File: src/rtl/csr_to_ram_bridge_pkg.sv
// Shared types and helpers for the CSR-to-banked-RAM bridge.
// Byte classification is sized for the widest supported word.
package csr_to_ram_bridge_pkg;

  localparam int RD_LATENCY_MAX = 4;
  localparam int MAX_BPW = 64;
  localparam int CNT_W = $clog2(RD_LATENCY_MAX + 1);

  typedef enum logic [1:0] {
    IDLE,
    RD_WAIT,
    RMW_RD_WAIT,
    RMW_WR
  } state_t;

  typedef struct packed {
    logic [MAX_BPW-1:0] full;
    logic [MAX_BPW-1:0] partial;
  } byte_class_t;

  function automatic byte_class_t byte_class(
    input logic [MAX_BPW*8-1:0] bit_en
  );
    byte_class_t c;
    c = '0;
    for (int k = 0; k < MAX_BPW; k++) begin
      c.full[k] = &bit_en[8*k +: 8];
      c.partial[k] = (|bit_en[8*k +: 8]) && !c.full[k];
    end
    return c;
  endfunction

endpackage

File: src/rtl/csr_to_banked_ram_bridge_rd_mux.sv
// Bank read-data select for the CSR-to-banked-RAM bridge.
// The bank index comes from the registered request.
module csr_bank_rd_mux #(
  parameter int W = 32,
  parameter int N = 4,
  parameter int SW = 2
) (
  input  logic [SW-1:0]  bank_sel,
  input  logic [N*W-1:0] rd_data,
  output logic [W-1:0]   word
);

  always_comb begin
    word = '0;
    for (int b = 0; b < N; b++) begin
      if (bank_sel == SW'(b)) begin
        word = rd_data[b*W +: W];
      end
    end
  end

endmodule

File: src/rtl/csr_to_banked_ram_bridge.sv
// PeakRDL external-block port to banked single-port RAMs.
// Partial-byte writes are done as an internal read-modify-write.
module csr_to_banked_ram_bridge
  import csr_to_ram_bridge_pkg::*;
#(
  parameter int WORD_BIT_WIDTH = 32,
  parameter int BYTE_ADDR_BIT_WIDTH = 10,
  parameter int NUM_BANKS = 4,
  parameter int RD_LATENCY = 1,
  localparam int BPW = WORD_BIT_WIDTH / 8,
  localparam int BANK_SEL_W = $clog2(NUM_BANKS),
  localparam int WORD_ADDR_W =
    BYTE_ADDR_BIT_WIDTH - $clog2(BPW) - BANK_SEL_W
) (
  input  logic                          i_clk,
  input  logic                          i_arst_n,
  input  logic                          i_acc_req,
  input  logic                          i_acc_req_is_wr,
  input  logic [BYTE_ADDR_BIT_WIDTH-1:0] i_byte_addr,
  input  logic [WORD_BIT_WIDTH-1:0]     i_wr_data,
  input  logic [WORD_BIT_WIDTH-1:0]     i_wr_bit_en,
  output logic                          o_rd_ack,
  output logic [WORD_BIT_WIDTH-1:0]     o_rd_data,
  output logic                          o_wr_ack,
  output logic                          o_busy,
  output logic                          o_err_overlap,
  output logic [NUM_BANKS-1:0]          o_ram_en,
  output logic [NUM_BANKS-1:0]          o_ram_we,
  output logic [WORD_ADDR_W-1:0]        o_ram_word_addr,
  output logic [BPW-1:0]                o_ram_wr_byte_en,
  output logic [WORD_BIT_WIDTH-1:0]     o_ram_wr_data,
  input  logic [NUM_BANKS*WORD_BIT_WIDTH-1:0] i_ram_rd_data
);

  localparam int OFS_W = $clog2(BPW);
  localparam int WI_W = BYTE_ADDR_BIT_WIDTH - OFS_W;
  localparam int BSW = (BANK_SEL_W > 0) ? BANK_SEL_W : 1;
  localparam logic [CNT_W-1:0] LAT = CNT_W'(RD_LATENCY);

  if (WORD_BIT_WIDTH < 8 ||
      (WORD_BIT_WIDTH & (WORD_BIT_WIDTH - 1)) != 0 ||
      WORD_BIT_WIDTH > 8 * MAX_BPW) begin : g_bad_word
    $error("WORD_BIT_WIDTH must be a power of 2 in 8..512");
  end
  if (NUM_BANKS < 1 ||
      (NUM_BANKS & (NUM_BANKS - 1)) != 0) begin : g_bad_banks
    $error("NUM_BANKS must be a power of 2, >= 1");
  end
  if (RD_LATENCY < 1 ||
      RD_LATENCY > RD_LATENCY_MAX) begin : g_bad_lat
    $error("RD_LATENCY must be 1..4");
  end
  if (WORD_ADDR_W < 1) begin : g_bad_addr
    $error("WORD_ADDR_W must be >= 1");
  end

  state_t state;
  logic [CNT_W-1:0] cnt;
  logic [BSW-1:0] bank_q;
  logic [WORD_ADDR_W-1:0] addr_q;
  logic [WORD_BIT_WIDTH-1:0] wdata_q;
  logic [WORD_BIT_WIDTH-1:0] bit_en_q;
  logic [BPW-1:0] be_q;
  logic wr_ack_q;
  logic err_q;

  logic [WI_W-1:0] word_idx;
  logic [BSW-1:0] req_bank;
  logic [WORD_ADDR_W-1:0] req_addr;

  assign word_idx = i_byte_addr[BYTE_ADDR_BIT_WIDTH-1:OFS_W];
  assign req_addr = word_idx[WORD_ADDR_W-1:0];

  if (NUM_BANKS > 1) begin : g_bank
    assign req_bank = word_idx[WI_W-1 -: BANK_SEL_W];
  end else begin : g_one_bank
    assign req_bank = '0;
  end

  if (OFS_W > 0) begin : g_lo
    logic unused_lo;
    assign unused_lo = ^i_byte_addr[OFS_W-1:0];
  end

  logic [MAX_BPW*8-1:0] be_ext;
  byte_class_t cls;
  logic [BPW-1:0] full_b;
  logic [BPW-1:0] part_b;

  always_comb begin
    be_ext = '0;
    be_ext[WORD_BIT_WIDTH-1:0] = i_wr_bit_en;
  end

  assign cls = byte_class(be_ext);
  assign full_b = cls.full[BPW-1:0];
  assign part_b = cls.partial[BPW-1:0];

  if (BPW < MAX_BPW) begin : g_cls_hi
    logic unused_cls;
    assign unused_cls = ^{cls.full[MAX_BPW-1:BPW],
                          cls.partial[MAX_BPW-1:BPW]};
  end

  logic acc;
  logic has_part;
  logic rd_strobe;
  logic wr_strobe;
  logic rmw_go;
  logic rd_done;
  logic [WORD_BIT_WIDTH-1:0] mux_word;
  logic [WORD_BIT_WIDTH-1:0] merged;

  assign acc = i_acc_req && (state == IDLE);
  assign has_part = |part_b;
  assign rd_strobe = acc && (!i_acc_req_is_wr || has_part);
  assign wr_strobe = acc && i_acc_req_is_wr &&
                     !has_part && (|full_b);
  assign rmw_go = (state == RMW_RD_WAIT) && (cnt == LAT);
  assign rd_done = (state == RD_WAIT) && (cnt == LAT);

  csr_bank_rd_mux #(
    .W (WORD_BIT_WIDTH),
    .N (NUM_BANKS),
    .SW(BSW)
  ) u_rd_mux (
    .bank_sel(bank_q),
    .rd_data (i_ram_rd_data),
    .word    (mux_word)
  );

  // Merge uses the live RAM word, valid exactly in the rmw_go cycle.
  assign merged = (mux_word & ~bit_en_q) | (wdata_q & bit_en_q);

  always_comb begin
    o_ram_en = '0;
    o_ram_we = '0;
    o_ram_word_addr = '0;
    o_ram_wr_byte_en = '0;
    o_ram_wr_data = '0;
    unique case (1'b1)
      rd_strobe: begin
        o_ram_en = NUM_BANKS'(1) << req_bank;
        o_ram_word_addr = req_addr;
      end
      wr_strobe: begin
        o_ram_en = NUM_BANKS'(1) << req_bank;
        o_ram_we = NUM_BANKS'(1) << req_bank;
        o_ram_word_addr = req_addr;
        o_ram_wr_byte_en = full_b;
        o_ram_wr_data = i_wr_data;
      end
      rmw_go: begin
        o_ram_en = NUM_BANKS'(1) << bank_q;
        o_ram_we = NUM_BANKS'(1) << bank_q;
        o_ram_word_addr = addr_q;
        o_ram_wr_byte_en = be_q;
        o_ram_wr_data = merged;
      end
      default: ;
    endcase
  end

  always_ff @(posedge i_clk or negedge i_arst_n) begin
    if (!i_arst_n) begin
      state <= IDLE;
      cnt <= '0;
      bank_q <= '0;
      addr_q <= '0;
      wdata_q <= '0;
      bit_en_q <= '0;
      be_q <= '0;
      wr_ack_q <= 1'b0;
      err_q <= 1'b0;
    end else begin
      wr_ack_q <= 1'b0;
      if (i_acc_req && state != IDLE) begin
        err_q <= 1'b1;
      end
      unique case (state)
        IDLE: begin
          if (i_acc_req) begin
            bank_q <= req_bank;
            addr_q <= req_addr;
            wdata_q <= i_wr_data;
            bit_en_q <= i_wr_bit_en;
            be_q <= full_b | part_b;
            if (!i_acc_req_is_wr) begin
              state <= RD_WAIT;
              cnt <= CNT_W'(1);
            end else if (has_part) begin
              state <= RMW_RD_WAIT;
              cnt <= CNT_W'(1);
            end else begin
              wr_ack_q <= 1'b1;
            end
          end
        end
        RD_WAIT, RMW_RD_WAIT: begin
          if (cnt == LAT) begin
            cnt <= '0;
            state <= (state == RD_WAIT) ? IDLE : RMW_WR;
          end else begin
            cnt <= cnt + CNT_W'(1);
          end
        end
        RMW_WR: state <= IDLE;
        default: state <= IDLE;
      endcase
    end
  end

  assign o_rd_ack = rd_done;
  assign o_rd_data = rd_done ? mux_word : '0;
  assign o_wr_ack = wr_ack_q || (state == RMW_WR);
  assign o_busy = (state != IDLE);
  assign o_err_overlap = err_q;

endmodule

File: config.mk
export PLATFORM = asap7
export DESIGN_NAME = csr_to_banked_ram_bridge
export DESIGN_NICKNAME = d
export VERILOG_FILES = /design/src/rtl/csr_to_ram_bridge_pkg.sv /design/src/rtl/csr_to_banked_ram_bridge_rd_mux.sv /design/src/rtl/csr_to_banked_ram_bridge.sv
export SDC_FILE = /design/constraint.sdc
export NUM_CORES = 1
export LEC_CHECK = 0
export BUFFER_PORTS_ARGS = -buffer_cell BUFx2_ASAP7_75t_R
export CORE_UTILIZATION = 45
export CORNER = BC
export CTS_BUF_LIST = BUFx8_ASAP7_75t_R
export CTS_CLUSTER_DIAMETER = 5
export DETAILED_ROUTE_END_ITERATION = 16
export HOLD_SLACK_MARGIN = 3.0
export PLACE_DENSITY = 0.85
export SLEW_MARGIN = 15
export SYNTH_ARGS = -nofsm -noshare
export SYNTH_HDL_FRONTEND = slang
export SYNTH_SLANG_ARGS = --single-unit
File: constraint.sdc
# times in ps, capacitances in fF
create_clock -name i_clk -period 490 [get_ports i_clk]
set_clock_uncertainty 15 [all_clocks]
set_input_delay 24.5 -clock i_clk [delete_from_list [all_inputs] [get_ports i_clk]]
set_output_delay 24.5 -clock i_clk [all_outputs]
set_load 5 [all_outputs]
; Word-level counts from Yosys, hierarchy flattened
; Cells that the tools add are included.
[word_totals]
register_bits = 83
inputBits = 206
output_inout_bits = 86
word_cells = 91
[classes]
addsub = 1
n_eq_ne = 10
shift = 2
mux = 25
n_bitwise = 5
n_reduce_logical = 39
[op_table]
columns = op, n
row1 = 32-bit 2-to-1 mux, 5
row2 = 32-bit AND, 2
row3 = 32-bit case mux with 2 select lines, 1
row4 = 32-bit NOT, 1
row5 = 32-bit OR, 1
row6 = 8-bit AND reduction, 4
row7 = 8-bit OR reduction, 4
row8 = 4-bit case mux with 2 select lines, 3
row9 = 1-bit logical AND, 12
row10 = 3-bit 2-to-1 mux, 4
row11 = 6-bit case mux with 2 select lines, 1
row12 = 2-bit 2-to-1 mux, 5
row13 = "2-bit equality test, second input constant", 4
row14 = 4-bit OR reduction, 2
row15 = "1-bit by 2-bit left shift with 4-bit output, first input constant", 2
row16 = 1-bit logical NOT, 6
row17 = 2-bit case mux with 3 select lines, 1
row18 = 3-bit case mux with 2 select lines, 1
row19 = 3-bit AND reduction, 2
row20 = "2-bit by 1-bit equality test with 1-bit output, second input constant", 2
row21 = 2-bit logical NOT, 2
row22 = 1-bit 2-to-1 mux, 4
row23 = "2-bit != test, second input constant", 2
row24 = 4-bit OR, 1
row25 = 7 further kinds, 10

; Depth between registers and ports, before layout
; Gate-level depths: netlist of the first run.
[logic_depth]
word_depth = 9
mapped_depth = 8
ltp_nobuf = 5

; By module
; A second synthesis of the first run with hierarchy kept.
[hier_totals]
cells_unflattened = 757
area_unflattened_um2 = 95.047
[by_module_without_submodules]
columns = mod, n_inst, cells_per_inst, area_per_inst_um2, seq_area_each_um2
row1 = csr_to_banked_ram_bridge, 1, 512, 71.544, 31.464
row2 = csr_bank_rd_mux, 1, 245, 23.503, 0.000

; Worst setup path before layout of the first run
; Ideal clock, no wire load.
[synth_timing]
path_kind = input to output
start = input port i_wr_bit_en[29]
end = output port o_ram_word_addr[0]
arrival_ps = 191.7
required_ps = 450.5
slack_ps = 258.8
stages = 5
path_buffers = 0
path_cell_list = OR4x1 -> OR5x1 -> AO221x2 -> OR3x2 -> AO32x1
[synth_between]
elab_chain_cells = 9
word_cells_on_any_way = 13
cone_classes = mux: 1 / reduce/logical: 12
[synth_lines]
columns = element, line
row1 = start: declaration, csr_to_banked_ram_bridge.sv:21  ; input logic [WORD_BIT_WIDTH-1:0] i_wr_bit_en,
row2 = 8-bit AND reduction, csr_to_ram_bridge_pkg.sv:27  ; c.full[k] = &bit_en[8*k +: 8];
row3 = 1-bit logical NOT, csr_to_ram_bridge_pkg.sv:28  ; c.partial[k] = (|bit_en[8*k +: 8]) && !c.full[k];
row4 = 1-bit logical AND, csr_to_ram_bridge_pkg.sv:28
row5 = 4-bit OR reduction, csr_to_banked_ram_bridge.sv:115  ; assign has_part = |part_b;
row6 = 1-bit logical NOT, csr_to_banked_ram_bridge.sv:118  ; !has_part && (|full_b);
row7 = 1-bit logical AND, csr_to_banked_ram_bridge.sv:117  ; assign wr_strobe = acc && i_acc_req_is_wr &&
row8 = 1-bit logical AND, csr_to_banked_ram_bridge.sv:118
row9 = 2-bit OR reduction (no line) (*), --
row10 = 6-bit case mux with 2 select lines (*), csr_to_banked_ram_bridge.sv:141  ; unique case (1'b1)
row11 = end: declaration, csr_to_banked_ram_bridge.sv:29  ; output logic [WORD_ADDR_W-1:0] o_ram_word_addr,
; Mark *: on every way between the ends. The rest lies on a longest branch, timed or not.

; Worst setup path after layout of the first run
[layout_timing]
start = register state[1]
end = output port o_ram_en[0]
[layout_between]
elab_chain_cells = 7
word_cells_on_any_way = 10
cone_classes = eq/ne: 1 / mux: 1 / reduce/logical: 8
[layout_lines]
columns = element, line
row1 = start: declaration, csr_to_banked_ram_bridge.sv:57  ; state_t state;
row2 = start signal: assignment, csr_to_banked_ram_bridge.sv:202  ; state <= (state == RD_WAIT) ? IDLE : RMW_WR;
row3 = 2-bit logical NOT, csr_to_banked_ram_bridge.sv:114  ; assign acc = i_acc_req && (state == IDLE);
row4 = 1-bit logical AND, csr_to_banked_ram_bridge.sv:114
row5 = 1-bit logical AND (2 in a row), csr_to_banked_ram_bridge.sv:117
row6 = 1-bit logical AND, csr_to_banked_ram_bridge.sv:118
row7 = 2-bit OR reduction (no line), --
row8 = 4-bit case mux with 2 select lines (*), csr_to_banked_ram_bridge.sv:141
row9 = end: declaration, csr_to_banked_ram_bridge.sv:27  ; output logic [NUM_BANKS-1:0] o_ram_en,
; Marks and branches as above.

==> impl_metrics.env, run 1 <==
export IMPL_synthesis_area_um2=91.8
export IMPL_setup_viol=0
export IMPL_hold_class="input pin to async pin"
export IMPL_dr_total_vias=9093
export IMPL_p_leak_nw=68.8
export IMPL_numCtsBuffers=9
export IMPL_viasPerCell=6.76
export IMPL_drive_above_1_share_pct=49.4
export IMPL_post_route_drc_count=0
export IMPL_ios=292
export IMPL_fp_dieH_um=16.3
export IMPL_worst_slew_pin_slew_ps=247
export IMPL_diodes=0
export IMPL_yosys_top_cells_area="DFFASRHQNx1, NOR2x1, AO21x1, OA211x2, NAND2x1"
export IMPL_drt_iter0_markers=218
export IMPL_clock_path_buffers=2
export IMPL_fp_dieArea_um2=265
export IMPL_tns_ps=0
export IMPL_initial_core_util_pct=46.0
export IMPL_cts_sinks=83
export IMPL_synth_ff_latch_count=83
export IMPL_grt_overflow_total=0
export IMPL_first_pass_iters=4
export IMPL_crit_chain="AND3x4, BUFx6f, AND2x2, AO21x1, BUFx2"
export IMPL_end_kind="output port"
export IMPL_startpoint_type="register"
export IMPL_clk_latency_ps=41
export IMPL_path_delay_family="simple AND/OR/NAND/NOR gates"
export IMPL_crit_slowest_cell="DFFASRHQNx1"
export IMPL_cts_tree="done"
export IMPL_critical_path_required_ps=451
export IMPL_grt_max_degree=84
export IMPL_post_route_util_pct=64.6
export IMPL_layout_nets=1444
export IMPL_htreeDepth=3
export IMPL_syn_avg_cell_area_um2=0.121
export IMPL_yosysWarnings=1
export IMPL_ys_seq_area_share_pct=34.3
export IMPL_dp_hpwl_mm=1.99
export IMPL_grt_pass1_wl_mm=4.22
export IMPL_yosysUniqueCellTypes=34
export IMPL_powerDensity_mw_per_mm2=15400
export IMPL_crit_fanout=83
export IMPL_layout_min_cycle_time_ps=449
export IMPL_rsz0062_at_grt="false"
export IMPL_numPortBuffers=289
export IMPL_chipWidth_um=16.3
export IMPL_layout_common_cells="BUFx2, NOR2x1, AO21x1"
export IMPL_syn2layout_area_growth_pct=40.4
export IMPL_max_vdd_ir_drop_mv=4.23
export IMPL_synth_top_area_cell="DFFASRHQNx1"
export IMPL_dp_worst_setup_slack_ps=158
export IMPL_clock_fmax_ghz=2.23
export IMPL_power_mw=1.99
export IMPL_status="completed"
export IMPL_cp_arrival_ps=409
export IMPL_grt_pass1_vias=8635
export IMPL_layout_commonest_cell="BUFx2"
export IMPL_maxSlewHeadroom_pct=22.9
export IMPL_clk_pin_slew_ps=13
export IMPL_wl_mm=2.75
export IMPL_critPathBufInv=2
export IMPL_whs_ps=0.701
export IMPL_yosysTopAreaCellShare_pct=34.3
export IMPL_design_core_area_um2=199
export IMPL_row_count=52
export IMPL_finalHoldViolCount=0
export IMPL_track_usage_pct=12.3
export IMPL_path_class="register to output port"
export IMPL_ant_nets=0
export IMPL_routedWlPerCell_um=2.04
export IMPL_min_period_over_period_pct=91.6
export IMPL_setup_ws_ps=41.3
export IMPL_root_buffer="BUFx8"
export IMPL_syn_inst=757
export IMPL_slew_viol_final=0
export IMPL_slowest_delay_ps=76
export IMPL_place_congestion=0.599
export IMPL_drv_cap=0
-- synth_stat cells --
cell and count:
NOR2x1 130, AO21x1 108, INVx1 86, DFFASRHQNx1 83, NAND2x1 75, OA211x2 64, AND2x2 47, BUFx2 46
AO22x2 26, AND3x1 10, OA21x2 9, AND4x1 8, AO22x1 8, OR3x1 7, AO32x1 6, OR4x1 5
OR5x1 5, AO21x2 4, BUFx6f 4, OAI22x1 4, AND4x2 3, AOI22x1 3, AOI21x1 2, MAJx2 2
NAND3x1 2, OR3x2 2, AND5x1 1, AO221x1 1, AO221x2 1, AOI221x1 1, BUFx3 1, OAI21x1 1
OR4x2 1, TIEHIx1 1
-- power breakdown --
part           total (mW)  leakage [nW]  switching (mW)  internal [mW]
Sequential          0.544          9.57           0.130          0.414
Combinational        1.25          57.5           0.660          0.591
Clock               0.190          1.75          0.0933         0.0967
-- routing by layer --
metal	wire, um	track usage [%]	up-vias
M7	0	0	-
M6	0	0	0
M4	393	3.82	179
M5	183	4.79	0
M2	907	27.6	4703
M3	1270	24.1	761
M1	-	-	3450
-- worst register-to-register path: stages (launching register included) --
cell and delay (ps):
DFFASRHQNx1 77, AND3x4 59, BUFx6f 82, AND4x1 103
BUFx2 15
-- final cells by class --
type / count / area [um^2]
clock buffers: 10 / 1.75
well taps: 104 / 3.03
repair buffers: 439 / 32.3
fillers: 1049 / 70.5
clock inverters: 5 / 0.350
flip-flops and latches: 83 / 31.5
multi-input cells: 536 / 52.6
tie cells: 83 / 3.63
inverters: 86 / 3.76
-- what timing repair did --
| item | in CTS | in global routing |
|---|---|---|
| endpoints found under the hold margin | 76 | 1 |
| setup buffers | 0 | 0 |
| resized for setup | 0 | 0 |
| endpoints found under the setup margin | 0 | 0 |
| hold buffers | 141 | 1 |
-- registers in the layout, summed over array words and instances, names as in the netlist --
register and cells:
wr_ack_q 1, o_err_overlap 1, state 2, cnt 3
wdata_q 32, bank_q 2, addr_q 6, bit_en_q 32
be_q 4
-- through the flow --
step | area [um^2] | std cells
after floorplan | 95.4 | 839
after global placement | 116 | 1189
after detailed placement | 116 | 1189
after CTS | 129 | 1345
after global routing | 129 | 1346
final | 129 | 1346
-- cell families (layout without fill, tap and decap cells) --
group                    after synthesis  in the layout  share of synthesized area [%]
AND/OR/NAND/NOR                      296            296                           28.9
AO/OA/AOI/OAI                        238            238                           28.0
adder cells (fa/ha/maj)                2              2                          0.286
other                                  1             83                         0.0477
buffers and inverters                137            540                           8.48
flip-flops                            83             83                           34.3
-- path summary, 6_finish.rpt --
kind	start	to	slack, ps	cells past startpoint
max in group asynchronous	i_arst_n	wdata_q[11]	342	2
max	state[1]	o_ram_en[0]	41	5
min reg2reg	addr_q[3]	addr_q[3]	33	2
max reg2reg	state[1]	wr_ack_q	127	4
min in group i_clk	i_byte_addr[3]	addr_q[1]	4	4
min	i_arst_n	wdata_q[19]	0.7	1
Note: power is estimated with default switching activity, not from simulation.
==> inputs of run 2 (changes only) <==
- CELL_PAD_IN_SITES_DETAIL_PLACEMENT: default -> 1
- CELL_PAD_IN_SITES_GLOBAL_PLACEMENT: default -> 2
- CORE_UTILIZATION: 45 -> 33
- PLACE_DENSITY: 0.85 -> 0.95
==> run 2 against run 1 <==
Compared with the run above:
- die area grew 32%
- core utilization shrank 17 points
- critical path depth is the same
- sequential cell count is the same
- highest routed layer unchanged
==> impl_metrics.env, run 2 (same netlist as run 1, synthesis figures left out) <==
export IMPL_status="completed"
export IMPL_drv_cap=0
export IMPL_post_cts_setup_buffers=0
export IMPL_rsz0062_at_grt="false"
export IMPL_slowest_delay_ps=76
export IMPL_final_cells=1371
export IMPL_grt_pass1_wl_mm=4.56
export IMPL_viasPerCell=6.64
export IMPL_syn2layout_area_growth_pct=41.5
export IMPL_worst_r2r_cell_count=4
export IMPL_chipWidth_um=18.7
export IMPL_ant_nets=0
export IMPL_root_buffer="BUFx8"
export IMPL_p_leak_nw=69.0
export IMPL_numPortBuffers=289
export IMPL_diodes=0
export IMPL_dp_hpwl_mm=2.23
export IMPL_crit_slowest_cell="DFFASRHQNx1"
export IMPL_hold_class="input pin to register"
export IMPL_r2r_end="bit_en_q[23]"
export IMPL_min_period_over_period_pct=81.4
export IMPL_clock_path_buffers=2
export IMPL_worst_slew_pin_slew_ps=225
export IMPL_startpoint_type="register"
export IMPL_clk_latency_ps=42
export IMPL_routedWlPerCell_um=2.25
export IMPL_dp_worst_setup_slack_ps=155
export IMPL_place_congestion=0.558
export IMPL_tns_ps=0
export IMPL_design_core_area_um2=274
export IMPL_wl_mm=3.09
export IMPL_end_kind="output port"
export IMPL_track_usage_pct=10.4
export IMPL_layout_common_cells="BUFx2, NOR2x1, AO21x1"
export IMPL_critPathBufInv=2
export IMPL_slew_viol_final=0
export IMPL_path_delay_family="simple AND/OR/NAND/NOR gates"
export IMPL_layout_area_seq_um2=31.5
export IMPL_fp_dieH_um=18.7
export IMPL_rrSetupSlack_ps=160
export IMPL_max_vdd_ir_drop_mv=6.72
export IMPL_finalHoldViolCount=0
export IMPL_min_path_cells=4
export IMPL_setup_ws_ps=91.2
export IMPL_post_dp_cell_area_um2=117
export IMPL_htreeDepth=3
export IMPL_dr_wl_m4_um=320
export IMPL_ios=292
export IMPL_maxSlewHeadroom_pct=29.6
export IMPL_grt_max_degree=78
export IMPL_crit_chain="AND3x4, BUFx6f, AND2x2, AO21x1, BUFx2"
export IMPL_drive_above_1_share_pct=49.6
export IMPL_dr_total_vias=9100
export IMPL_first_pass_iters=5
export IMPL_setup_viol=0
export IMPL_place_inst=1206
export IMPL_wl_m2_mm=1.18
export IMPL_grt_overflow_total=0
export IMPL_powerDensity_mw_per_mm2=15400
export IMPL_fp_dieArea_um2=349
export IMPL_top_layer="M5"
export IMPL_clock_fmax_ghz=2.51
export IMPL_cts_tree="done"
export IMPL_finish_instance_area_um2=130
export IMPL_cp_arrival_ps=359
export IMPL_clk_pin_slew_ps=14
export IMPL_row_count=61
export IMPL_holdBufCountCts=149
export IMPL_hold_path_end="wdata_q[19]"
export IMPL_layout_min_cycle_time_ps=399
export IMPL_crit_fanout=77
export IMPL_post_route_drc_count=0
export IMPL_m3_wirelength_mm=1.40
export IMPL_cts_sinks=83
export IMPL_r2r_start="state[1]"
export IMPL_reg_largest_list="bit_en_q x32, wdata_q x32, addr_q x6"
export IMPL_numCtsBuffers=9
export IMPL_power_mw=2.00
export IMPL_grt_pass1_vias=8744
export IMPL_cts_resized_gates=0
export IMPL_drt_iter0_markers=234
export IMPL_path_class="register to output port"
export IMPL_fillCellCount=2022
export IMPL_initial_core_util_pct=33.5
export IMPL_critical_path_required_ps=451
export IMPL_multi_input_comb_area_um2=52.6
export IMPL_layout_commonest_cell="BUFx2"
export IMPL_hp_start="i_wr_data[19]"
export IMPL_layout_nets=1450
==> run 2: cell types whose count changed in the layout (fill, tap and decap cells not counted) <==
| cell | change |
|---|---|
| INVx5 | +1 |
| INVx2 | -2 |
| BUFx8 | -1 |
| BUFx2 | +7 |
| INVx4 | +1 |
| BUFx3 | -1 |
| INVx3 | +1 |
| INVx1 | +1 |
==> run 2: per-layer routing <==
layer,global-route usage [%],vias up
M4,2.96,171
M3,20.0,613
M5,3.84,0
M2,24.1,4853
M1,-,3463
M6,0,0
M7,0,-
==> run 2: worst max-delay path by stage <==
stage	slack [ps]	start	cells past startpoint	endpoint
2_1_floorplan	259	i_wr_bit_en[29]	5	o_ram_word_addr[0]
3_3_place_gp	156	state[1]	4	o_ram_wr_data[15]
3_5_place_dp	155	state[1]	4	o_ram_wr_data[2]
4_1_cts	108	state[1]	4	o_ram_wr_data[2]
5_1_grt	82	state[1]	5	o_ram_en[3]
6_report	91	state[1]	5	o_ram_en[3]
==> run 2: area by class of cell <==
type	instances	share of cell area, %
Timing Repair Buffer	445	25.2
Clock buffer	9	1.21
Multi-Input combinational cell	536	40.5
Tap cell	122	2.74
Inverter	86	2.90
Tie cell	83	2.80
Sequential cell	83	24.2
Clock inverter	7	0.415
==> run 2: metrics by stage <==
step           util, %  hold slack [ps]
2_1_floorplan        -            -7.40
3_3_place_gp      42.7             23.6
3_5_place_dp      42.7             23.8
4_1_cts           47.4             3.15
5_1_grt           47.4             3.50
6_report          47.4             4.52
==> run 2: tightest hold or removal path, delay by kind of cell <==
kind / cells / cell delay (ps)
buf+inv: 3 / 35
compound gates: 1 / 14
==> run 2: where the power goes <==
group          total (mW)  internal [mW]  switching, mW
registers           0.550          0.413          0.136
logic                1.26          0.592          0.667
clock network       0.192         0.0907          0.101
total                2.00           1.10          0.905
==> inputs of run 3 (changes only) <==
- ABC_AREA: default -> 1
- CORE_UTILIZATION: 33 -> 28
- PLACE_DENSITY: 0.95 -> 0.9
- clock period: 490 -> 330 ps (I/O delays scaled with it)
==> run 3 against run 2 <==
Compared with the run above:
- first-iteration DRC count down 41%
- setup slack got worse by 72 ps
- clock-buffer cell count rose by 3
- sequential share of layout area down 2.0 points
- largest cell class unchanged
- hold slack better by 0.27 ps
- synthesized cell count up 6.2%
==> impl_metrics.env, run 3 <==
export IMPL_rrSetupSlack_ps=39
export IMPL_routedWlPerCell_um=2.10
export IMPL_numCtsBuffers=9
export IMPL_hold_class="input pin to register"
export IMPL_startpoint="bank_q[0]"
export IMPL_wl_mm=3.21
export IMPL_syn_avg_cell_area_um2=0.119
export IMPL_diodes=0
export IMPL_worst_r2r_cell_count=5
export IMPL_grt_pass1_wl_mm=4.99
export IMPL_yosysTopAreaCellShare_pct=32.8
export IMPL_clock_path_buffers=2
export IMPL_clk_pin_slew_ps=12
export IMPL_cp_arrival_ps=280
export IMPL_max_vdd_ir_drop_mv=7.22
export IMPL_layout_nets=1593
export IMPL_use_m3_pct=18.1
export IMPL_synth_top_flop_cell="DFFASRHQNx1"
export IMPL_place_congestion=0.546
export IMPL_post_route_util_pct=41.7
export IMPL_synth_top_area_cell="DFFASRHQNx1"
export IMPL_dr_total_vias=9431
export IMPL_ys_seq_area_share_pct=32.8
export IMPL_crit_slowest_cell="DFFASRHQNx1"
export IMPL_grt_busiest_layer="M2"
export IMPL_fp_dieH_um=20.5
export IMPL_yosys_top_cells_area="DFFASRHQNx1, AO21x1, NOR2x1, OAI21x1, INVx1"
export IMPL_synth_ff_latch_count=83
export IMPL_viasPerCell=6.18
export IMPL_layout_min_cycle_time_ps=311
export IMPL_crit_chain="INVx2, BUFx3, NOR2x2, AOI22x1, INVx1, OA22x2, INVx1, AO21x1, OAI21x1, BUFx2"
export IMPL_yosysWarnings=1
export IMPL_reg_largest_list="bit_en_q x32, wdata_q x32, addr_q x6"
export IMPL_cp_endpoint="o_ram_wr_data[9]"
export IMPL_worst_path_stages=10
export IMPL_rsz0062_at_grt="false"
export IMPL_startpoint_type="register"
export IMPL_dp_hpwl_mm=2.40
export IMPL_post_route_drc_count=0
export IMPL_cts_sinks=83
export IMPL_min_period_over_period_pct=94.3
export IMPL_cts_tree="done"
export IMPL_fp_dieArea_um2=421
export IMPL_setup_viol=0
export IMPL_synth_common_cells="AO21x1, INVx1, NOR2x1"
export IMPL_cpMostUsedCell="INVx1"
export IMPL_powerDensity_mw_per_mm2=22700
export IMPL_drive_above_1_share_pct=46.4
export IMPL_end_kind="output port"
export IMPL_syn2layout_area_growth_pct=47.4
export IMPL_r2r_end="bit_en_q[14]"
export IMPL_path_class="register to output port"
export IMPL_finalHoldViolCount=0
export IMPL_r2r_start="state[1]"
export IMPL_setup_ws_ps=18.8
export IMPL_use_m2_pct=21.1
export IMPL_drt_iter0_markers=137
export IMPL_grt_max_degree=98
export IMPL_synthesis_area_um2=96.1
export IMPL_tns_ps=0
export IMPL_drv_cap=0
export IMPL_crit_fanout=16
export IMPL_root_buffer="BUFx8"
export IMPL_path_delay_family="buffers and inverters"
export IMPL_clock_fmax_ghz=3.21
export IMPL_track_usage_pct=9.21
export IMPL_maxSlewHeadroom_pct=9.05
export IMPL_yosysMostFrequentCell="AO21x1"
export IMPL_row_count=68
export IMPL_yosysUniqueCellTypes=32
export IMPL_grt_overflow_total=0
export IMPL_async_flop_share_pct=100
export IMPL_ant_nets=0
export IMPL_critPathBufInv=5
export IMPL_numPortBuffers=289
export IMPL_first_pass_iters=3
export IMPL_chipWidth_um=20.5
export IMPL_p_leak_nw=74.3
export IMPL_ios=292
export IMPL_grt_pass1_vias=9558
export IMPL_initial_core_util_pct=28.3
export IMPL_hp_start="i_byte_addr[8]"
export IMPL_slowest_delay_ps=55
export IMPL_dp_worst_setup_slack_ps=47.7
export IMPL_slew_viol_final=0
export IMPL_syn_inst=804
export IMPL_status="completed"
export IMPL_clk_latency_ps=42
export IMPL_htreeDepth=3
export IMPL_m4_usage_pct=2.48
export IMPL_worst_slew_pin_slew_ps=291
export IMPL_layout_commonest_cell="BUFx2"
export IMPL_design_core_area_um2=339
export IMPL_critical_path_required_ps=299
export IMPL_layout_common_cells="BUFx2, AO21x1, INVx1"
-- run 3: tightest hold or removal path: stages --
cell,delay [ps]
BUFx2,11
BUFx2,16
BUFx2,15
AO21x1,14
-- run 3: kinds of logic (layout without fill, tap and decap cells) --
family	after synthesis	after routing	synth area share, %
AOI/OAI and AO/OA	288	288	31.8
and+or+nand+nor	242	242	24.4
buffers and inverters	190	695	11.0
DFF	83	83	32.8
other	1	83	0.0455
-- run 3: layer usage --
metal	up-vias	part of all wire, %	wire (um)
M1	3689	-	-
M2	5045	40	1290
M3	539	46	1480
M4	158	8.2	264
M5	0	5.3	171
M6	0	0	0
M7	-	0	0
-- run 3: report_power, final --
group | total (mW) | switching [mW] | internal, mW | leakage [nW]
Clock | 0.303 | 0.137 | 0.166 | 1.91
Combinational | 2.10 | 1.12 | 0.985 | 62.9
Sequential | 0.803 | 0.163 | 0.640 | 9.54
-- run 3: metrics by stage --
stage / instance area, um^2 / power, mW / cells / hold slack, ps
final: 142 / 3.21 / 1527 / 4.78
after global routing: 142 / 3.34 / 1527 / 4.18
after CTS: 141 / 3.19 / 1523 / 3.27
after detailed placement: 123 / 2.64 / 1285 / 6.76
after global placement: 123 / 2.63 / 1285 / 6.47
after floorplan: 99.6 / 2.28 / 886 / -15.4
-- run 3: how the worst min path moves through the flow --
| stage | to | cells past startpoint |
|---|---|---|
| 4_1_cts | o_err_overlap | 4 |
| 3_3_place_gp | wdata_q[28] | 1 |
| 2_1_floorplan | addr_q[0] | 0 |
| 6_report | bank_q[0] | 4 |
| 3_5_place_dp | wdata_q[28] | 1 |
| 5_1_grt | bank_q[0] | 4 |
-- run 3: timing repair --
action                                 in CTS  in global routing
setup buffers                               0                  4
resized for setup                           1                  1
setup endpoints to repair                   1                 10
pin swaps                                   0                  0
hold buffers                              223                  0
endpoints found under the hold margin     130                  0
-- run 3: area by class of cell --
| type | instances | area (um^2) |
|---|---|---|
| Clock inverter | 3 | 0.160 |
| Sequential cell | 83 | 31.5 |
| Inverter | 147 | 6.75 |
| Tie cell | 83 | 3.63 |
| Timing Repair Buffer | 533 | 39.4 |
| Tap cell | 136 | 3.97 |
| Fill cell | 2403 | 198 |
| Clock buffer | 12 | 2.10 |
| Multi-Input combinational cell | 530 | 54.1 |
